`src/rtl/seq_restoring_divider_pkg.sv`:
```
// Shared definitions for the restoring divider: controller states and counter sizing.
package seq_restoring_divider_pkg;

  typedef enum logic [0:0] {
    IDLE = 1'b0,
    RUN  = 1'b1
  } state_t;

  // The iteration counter must be able to hold WIDTH itself.
  function automatic int count_w(input int width);
    return $clog2(width + 1);
  endfunction

endpackage

```
`src/rtl/seq_restoring_divider_sub_borrow_chain.sv`:
```
// Ripple subtractor a - b built from full-adder cells: subtrahend inverted, carry-in tied high.
module sub_borrow_chain #(
  parameter int W = 5
) (
  input  logic [W-1:0] a,
  input  logic [W-1:0] b,
  output logic [W-1:0] diff,
  output logic         borrow
);

  logic [W-1:0] b_inv;
  logic         carry;

  assign b_inv = ~b;

  always_comb begin
    carry = 1'b1;
    diff  = '0;
    for (int i = 0; i < W; i++) begin
      diff[i] = a[i] ^ b_inv[i] ^ carry;
      carry   = (a[i] & b_inv[i]) | (carry & (a[i] ^ b_inv[i]));
    end
  end

  assign borrow = ~carry;

endmodule

```
`src/rtl/seq_restoring_divider.sv`:
```
// Unsigned restoring divider producing one quotient bit per clock, with start/done handshake.
module seq_restoring_divider
  import seq_restoring_divider_pkg::*;
#(
  parameter int WIDTH = 4
) (
  input  logic             clk,
  input  logic             rst_n,
  input  logic             start,
  input  logic [WIDTH-1:0] dividend,
  input  logic [WIDTH-1:0] divisor,
  output logic             busy,
  output logic             done,
  output logic [WIDTH-1:0] quotient,
  output logic [WIDTH-1:0] remainder,
  output logic             div_by_zero
);

  localparam int CW = count_w(WIDTH);
  localparam logic [CW-1:0] CNT_INIT = CW'(WIDTH);
  localparam logic [CW-1:0] CNT_ONE  = CW'(1);

  state_t           state_q, state_d;
  logic [CW-1:0]    count_q, count_d;
  logic [WIDTH-1:0] q_q, q_d;
  logic [WIDTH-1:0] dreg_q, dreg_d;
  logic [WIDTH-1:0] p_q, p_d;
  logic [WIDTH-1:0] quot_q, quot_d;
  logic [WIDTH-1:0] rem_q, rem_d;
  logic             busy_q, busy_d;
  logic             done_q, done_d;
  logic             dbz_q, dbz_d;

  logic [WIDTH:0]   trial;
  logic [WIDTH:0]   diff;
  logic             borrow;
  logic             sub_ok;

  assign trial = {p_q, q_q[WIDTH-1]};

  sub_borrow_chain #(
    .W(WIDTH + 1)
  ) u_sub (
    .a      (trial),
    .b      ({1'b0, dreg_q}),
    .diff   (diff),
    .borrow (borrow)
  );

  // A successful step always leaves the difference below the divisor, so its top bit is clear.
  assign sub_ok = ~(borrow | diff[WIDTH]);

  always_comb begin
    state_d = state_q;
    count_d = count_q;
    q_d     = q_q;
    dreg_d  = dreg_q;
    p_d     = p_q;
    quot_d  = quot_q;
    rem_d   = rem_q;
    busy_d  = busy_q;
    dbz_d   = dbz_q;
    done_d  = 1'b0;
    case (state_q)
      IDLE: begin
        if (start) begin
          if (divisor == '0) begin
            quot_d = '1;
            rem_d  = dividend;
            dbz_d  = 1'b1;
            done_d = 1'b1;
          end else begin
            q_d     = dividend;
            dreg_d  = divisor;
            p_d     = '0;
            count_d = CNT_INIT;
            busy_d  = 1'b1;
            dbz_d   = 1'b0;
            state_d = RUN;
          end
        end
      end
      RUN: begin
        p_d     = sub_ok ? diff[WIDTH-1:0] : trial[WIDTH-1:0];
        q_d     = {q_q[WIDTH-2:0], sub_ok};
        count_d = count_q - CNT_ONE;
        if (count_q == CNT_ONE) begin
          quot_d  = q_d;
          rem_d   = p_d;
          done_d  = 1'b1;
          busy_d  = 1'b0;
          state_d = IDLE;
        end
      end
    endcase
  end

  always_ff @(posedge clk or negedge rst_n) begin
    if (!rst_n) begin
      state_q <= IDLE;
      count_q <= '0;
      q_q     <= '0;
      dreg_q  <= '0;
      p_q     <= '0;
      quot_q  <= '0;
      rem_q   <= '0;
      busy_q  <= 1'b0;
      done_q  <= 1'b0;
      dbz_q   <= 1'b0;
    end else begin
      state_q <= state_d;
      count_q <= count_d;
      q_q     <= q_d;
      dreg_q  <= dreg_d;
      p_q     <= p_d;
      quot_q  <= quot_d;
      rem_q   <= rem_d;
      busy_q  <= busy_d;
      done_q  <= done_d;
      dbz_q   <= dbz_d;
    end
  end

  assign busy        = busy_q;
  assign done        = done_q;
  assign quotient    = quot_q;
  assign remainder   = rem_q;
  assign div_by_zero = dbz_q;

endmodule

```
`config.mk`:
```
export PLATFORM = ihp-sg13g2
export DESIGN_NAME = seq_restoring_divider
export DESIGN_NICKNAME = d
export VERILOG_FILES = /design/src/rtl/seq_restoring_divider_pkg.sv /design/src/rtl/seq_restoring_divider_sub_borrow_chain.sv /design/src/rtl/seq_restoring_divider.sv
export SDC_FILE = /design/constraint.sdc
export NUM_CORES = 1
export LEC_CHECK = 0
export ABC_CLOCK_PERIOD_IN_PS = 1700
export BUFFER_PORTS_ARGS = -buffer_cell sg13g2_buf_2
export CAP_MARGIN = 15
export CORE_UTILIZATION = 45
export CTS_CLUSTER_SIZE = 5
export DETAILED_ROUTE_END_ITERATION = 10
export PLACE_DENSITY = 0.66
export SKIP_LAST_GASP = 1
export SLEW_MARGIN = 10
export SYNTH_ARGS = -nofsm -noshare
export SYNTH_HDL_FRONTEND = slang
export SYNTH_SLANG_ARGS = --single-unit
export TNS_END_PERCENT = 50
```
`constraint.sdc`:
```
create_clock -name clk -period 1.7 [get_ports clk]
set_input_delay 0.34 -clock clk [delete_from_list [all_inputs] [get_ports clk]]
set_output_delay 0.34 -clock clk [all_outputs]
set_load 0.005 [all_outputs]
```
==> impl_metrics.yaml, run 1 <==
detailed_routing:
  vias_per_cell: 6.33
  drt_iter0_drc: 84
  vias: 1278
  drt_first_pass_iters: 4
  drc_errors: 0
  metal2Wirelength_um: 2600
  wl_metal4_um: 228
  routedWlPerCell_um: 24.5
  wirelength_um: 4940
  wl_metal3_um: 2100
  ant_nets: 0
synthesis:
  syn_nets: 176
  yosysTopAreaCell: "dfrbpq_1"
  synth-seq-cells: 27
  ys_seq_area_frac: 0.490
  synthCells: 165
  netlist_area_sq_um: 2700
  synth.area.top_cells: "dfrbpq_1 49%, mux2_1 6.7%, o21ai_1 5.0%"
  yosysTopAreaCellShare: 0.490
  avgSynthCellArea_sq_um: 16.4
  ys_warn_count: 1
  synth-main-ff-cell: "dfrbpq_1"
  synth_cell_types: 29
placed_design:
  io_buffers: 21
  place_congestion: 0.505
  hpwl_um: 3890
cts:
  ctsResizeCount: 0
  cts_root_buffer: "buf_4"
  cts_setup_buffers: 0
  cts_made_buffers: 5
  worstSkewPairLatency_ns: 0.19
  cts_tree: "done"
  cts_hold_buf: 0
  clock_path_buffers: 2
  h-tree-depth: 2
  clkTransAtPathRegs_ns: 0.05
  clock_sinks: 27
critical_path:
  end_kind: "flip-flop"
  critPathKind: "reg -> reg"
  rr_startpoint: "dreg_q[0]"
  worstPathMaxFanout: 6
  cp.arrival_ns: 1.52
  worstRegToRegCells: 6
  timing.rr.end: "remainder[2]"
  r2r_slack_ns: 0.24
  startpoint_type: "flip-flop"
  worstPathRequired_ns: 1.76
worst_hold_path:
  hold_path.class: "reg -> reg"
  min_path_cells: 2
  holdCritStartpoint: "quotient[2]"
  min_to: "quotient[2]"
timing:
  skew_ns: 0.00459
  tns_ns: 0
  min_period_over_period: 0.857
  rsz0062_at_grt: "no"
  maxClockFrequency_mhz: 687
  tightest_slew_ns: 0.319
  period_needed_ns: 1.46
  slew_viol_final: 0
  slew_headroom: 0.873
  hold_viol_final: 0
  drv_fanout: 0
  finalSetupViolCount: 0
floorplanning:
  taps: 0
  fp.dieH_um: 112
  start_util: 0.465
  rows: 20
  die-area_sq_um: 12600
  pin_count: 22
  dieWidth_um: 112
  core_sq_um: 5810
power:
  p_leak_nw: 189
  peakVddDrop_mv: 8.09
  power_density_nw_per_um2: 956
global_routing:
  grt-ovfl-total: 0
  grt_usage: 0.0576
  grt_max_degree: 9
  grt_first_pass_wirelength_um: 8110
  antenna_found_initial: 0
  grt_pass1_vias: 1334
finish:
  final_util: 0.521
  drive_gt1_frac: 0.153
  final_nets: 214
  syn_to_final_growth_pct: 12.0
  diodes: 0
outcome:
  status: "finished, final reports clean"
flow_run:
  max_cap_viol_count: 0
[report_power, final]
group          internal, W  switching (W)  total [W]
Clock             0.000111       0.000129   0.000240
Sequential         0.00130       0.000171    0.00147
Combinational     0.000561       0.000616    0.00118
[layout make-up]
cell class | instances | area (sq um)
inverters | 14 | 76.2
clock buffers | 5 | 72.6
clock inverters | 1 | 5.44
fillers | 332 | 2780
repair buffers | 36 | 301
flip-flops and latches | 27 | 1320
multi-input cells | 119 | 1240
[sequential cells by signal, indices dropped and copies added (netlist names)]
signal,flops
div_by_zero,1
busy,1
dreg_q,4
count_q,3
done,1
remainder,4
quotient,4
p_q,4
state_q,1
q_q,4
[Yosys cell counts (5+ instances only)]
master    count
nand2b_1      8
nor2_1       13
mux2_1       10
nand3_1       6
nand2_1      13
nor3_1        5
a221oi_1      6
nor2b_1       5
xnor2_1       5
inv_1        14
a21oi_1      11
o21ai_1      15
dfrbpq_1     27
[cells in the final DEF (no fill, tap or decap)]
master,count
dfrbpq_1,27
buf_2,22
inv_1,15
o21ai_1,15
buf_1,14
nor2_1,13
nand2_1,13
a21oi_1,11
mux2_1,10
nand2b_1,8
a221oi_1,6
nand3_1,6
nor2b_1,5
xnor2_1,5
nor3_1,5
buf_4,5
nor4_1,3
and2_1,3
a22oi_1,3
and3_1,2
and4_1,2
a21o_1,2
a21oi_2,1
nor2b_2,1
nand2b_2,1
nand2_2,1
or4_1,1
or2_1,1
nand3b_1,1
[cells by family (layout without fill, tap and decap cells)]
logic type | count (synthesis) | in the layout | synth area share
buffers and inverters | 19 | 56 | 0.0484
xor gates and xnor gates | 5 | 5 | 0.0269
and+or+nand+nor | 66 | 66 | 0.221
muxes | 10 | 10 | 0.0673
AOI/OAI and AO/OA | 38 | 38 | 0.147
DFF | 27 | 27 | 0.490
[routing by layer]
metal | vias up | track usage | share of wire
Metal5 | - | 0 | 0.0028
Metal4 | 2 | 0.00192 | 0.046
Metal3 | 35 | 0.0899 | 0.42
Metal2 | 574 | 0.146 | 0.53
Metal1 | 667 | - | -
[how the worst max path moves through the flow]
stage                     slack (ns)            to       start  cells past startpoint
final                           0.24  remainder[2]   dreg_q[0]                      6
after global routing            0.11  remainder[2]   dreg_q[0]                      6
after CTS                       0.23  remainder[2]   dreg_q[0]                      6
after detailed placement        0.20     dreg_q[0]  divisor[2]                      7
after global placement          0.29        p_q[2]   dreg_q[0]                      6
after floorplan                 0.50  remainder[0]   dreg_q[0]                      6
[critical path, stage by stage, from the launching register on]
cell and delay, ns:
dfrbpq_1 0.23, nor2b_2 0.16, a221oi_1 0.13, o21ai_1 0.30, nand3_1 0.14, a221oi_1 0.26
a22oi_1 0.10
[per-stage QoR]
stage	cells	power [W]	hold slack [ns]	worst slack, ns	area, sq um
floorplan	165	0.00230	0.276	0.499	2700
global placement	196	0.00261	0.276	0.289	2940
detailed placement	196	0.00266	0.281	0.203	2940
CTS	202	0.00290	0.295	0.233	3020
global route	202	0.00309	0.304	0.110	3020
finish	202	0.00289	0.292	0.244	3020
Power figures use the tool's default switching activity.
==> inputs of run 2 (changes only) <==
==> constraint.sdc (replaced) <==
create_clock -name clk -period 1.7 [get_ports clk]
set_input_delay 0.17 -clock clk [delete_from_list [all_inputs] [get_ports clk]]
set_output_delay 0.17 -clock clk [all_outputs]
set_load 0.005 [all_outputs]
==> run 2 against run 1 <==
Effect of this change: global-route usage decreased by 0.13 points; sequential share of layout area rose by 0.13 points; clock skew shrank 0.00083 ns; register-to-register slack got worse by 0.04 ns; final cell count fell by 0.50%; sequential cell count stayed put; critical path depth grew 1; non-clock buffer count decreased by 1; critical path type unchanged; critical endpoint is now p_q[2].
==> impl_metrics.yaml, run 2 (synthesized netlist as in run 1, its figures left out) <==
global_routing:
  grt_usage: 0.0563
  grt_max_degree: 9
  grt-ovfl-total: 0
  grt_first_pass_wirelength_um: 7870
  grt_pass1_vias: 1329
  antenna_found_initial: 0
worst_hold_path:
  hold_path.class: "in -> reg"
finish:
  num-fill-cells: 353
  syn_to_final_growth_pct: 11.7
  final_nets: 213
  final_util: 0.519
  final_common_cell: "dfrbpq_1"
  diodes: 0
  final_cell_mix: "27 x dfrbpq_1, 21 x buf_2, 15 x inv_1, 15 x o21ai_1, 14 x buf_1"
  drive_gt1_frac: 0.149
placed_design:
  dp_slack_ns: 0.215
  place_congestion: 0.505
  io_buffers: 21
  hpwl_um: 3900
cts:
  cts_hold_buf: 0
  cts_tree: "done"
  ctsResizeCount: 0
  worstSkewPairLatency_ns: 0.20
  clkTransAtPathRegs_ns: 0.05
  h-tree-depth: 2
  clock_path_buffers: 2
  clock_sinks: 27
  cts_root_buffer: "buf_4"
  cts_made_buffers: 5
  cts_setup_buffers: 0
timing:
  maxClockFrequency_mhz: 668
  period_needed_ns: 1.50
  skew_ns: 0.00377
  slew_headroom: 0.874
  setup_ws_ns: 0.203
  rsz0062_at_grt: "no"
  tightest_slew_ns: 0.316
  tns_ns: 0
  drv_fanout: 0
  finalSetupViolCount: 0
  slew_viol_final: 0
  hold_viol_final: 0
  min_period_over_period: 0.881
detailed_routing:
  drc_errors: 0
  vias: 1290
  wl_metal4_um: 103
  wirelength_um: 4840
  metal2Wirelength_um: 2510
  ant_nets: 0
  routedWlPerCell_um: 24.1
  vias_per_cell: 6.42
  wl_metal3_um: 2220
  drt_first_pass_iters: 4
  drt_iter0_drc: 75
critical_path:
  worstPathRequired_ns: 1.77
  worstPathMaxFanout: 6
  cpPeakStageDelay_ns: 0.31
  crit_chain: "buf_1, nor2b_1, a221oi_1, o21ai_1, nand3_1, a221oi_1, a21oi_1"
  critPathSlowestCell: "o21ai_1"
  cp.arrival_ns: 1.57
  timing.critical_path.mode_cell: "a221oi_1"
  startpoint_type: "flip-flop"
  r2r_slack_ns: 0.20
  end_kind: "flip-flop"
  critPathKind: "reg -> reg"
floorplanning:
  rows: 20
  dieWidth_um: 112
  pin_count: 22
  die-area_sq_um: 12600
  taps: 0
  core_sq_um: 5810
  fp.dieH_um: 112
  start_util: 0.465
outcome:
  status: "finished, final reports clean"
flow_run:
  max_cap_viol_count: 0
power:
  power_density_nw_per_um2: 957
  p_leak_nw: 184
  peakVddDrop_mv: 7.33
-- run 2: changes by cell type in the layout (fill, tap and decap cells not counted), sizes merged --
cell,change
buf,-1
-- run 2: critical path, delay by kind of cell (launching register included) --
family                 cells  cell delay, ns
flip-flops                 1            0.23
buffers and inverters      1            0.14
AO/OA/AOI/OAI              4            0.75
AND/OR/NAND/NOR            2            0.25
-- run 2: area by class of cell --
cell class	count	area, sq um	area share
flip-flops and latches	27	1320	0.439
clock inverters	1	5.44	0.00181
multi-input cells	119	1240	0.413
inverters	14	76.2	0.0253
clock buffers	5	72.6	0.0241
repair buffers	35	292	0.0969
-- run 2: power breakdown --
group / switching, W / internal, W
Sequential: 0.000178 / 0.00130
Clock: 0.000128 / 0.000110
Combinational: 0.000610 / 0.000558
-- run 2: path summary, 6_finish.rpt --
kind,from,end,cells after the start
worst max-delay path,p_q[0],p_q[2],7
worst min-delay path,divisor[3],dreg_q[3],3
worst max register to register,p_q[0],p_q[2],7
worst min register to register,quotient[1],quotient[1],2
max in group asynchronous,rst_n,quotient[1],2
min in group asynchronous,rst_n,count_q[2],1
-- run 2: per-stage QoR --
step,power [W],area (sq um),hold slack [ns],cells
6_report,0.00288,3010,0.133,201
5_1_grt,0.00309,3010,0.133,201
4_1_cts,0.00290,3010,0.125,201
3_5_place_dp,0.00266,2940,0.284,195
3_3_place_gp,0.00260,2940,0.279,195
2_1_floorplan,0.00230,2700,0.266,165
-- run 2: routing by layer --
| layer | part of all wire | global-route usage | vias up |
|---|---|---|---|
| Metal1 | - | - | 667 |
| Metal2 | 0.52 | 0.138 | 599 |
| Metal3 | 0.46 | 0.0919 | 24 |
| Metal4 | 0.021 | 0.000383 | 0 |
| Metal5 | 0 | 0 | - |
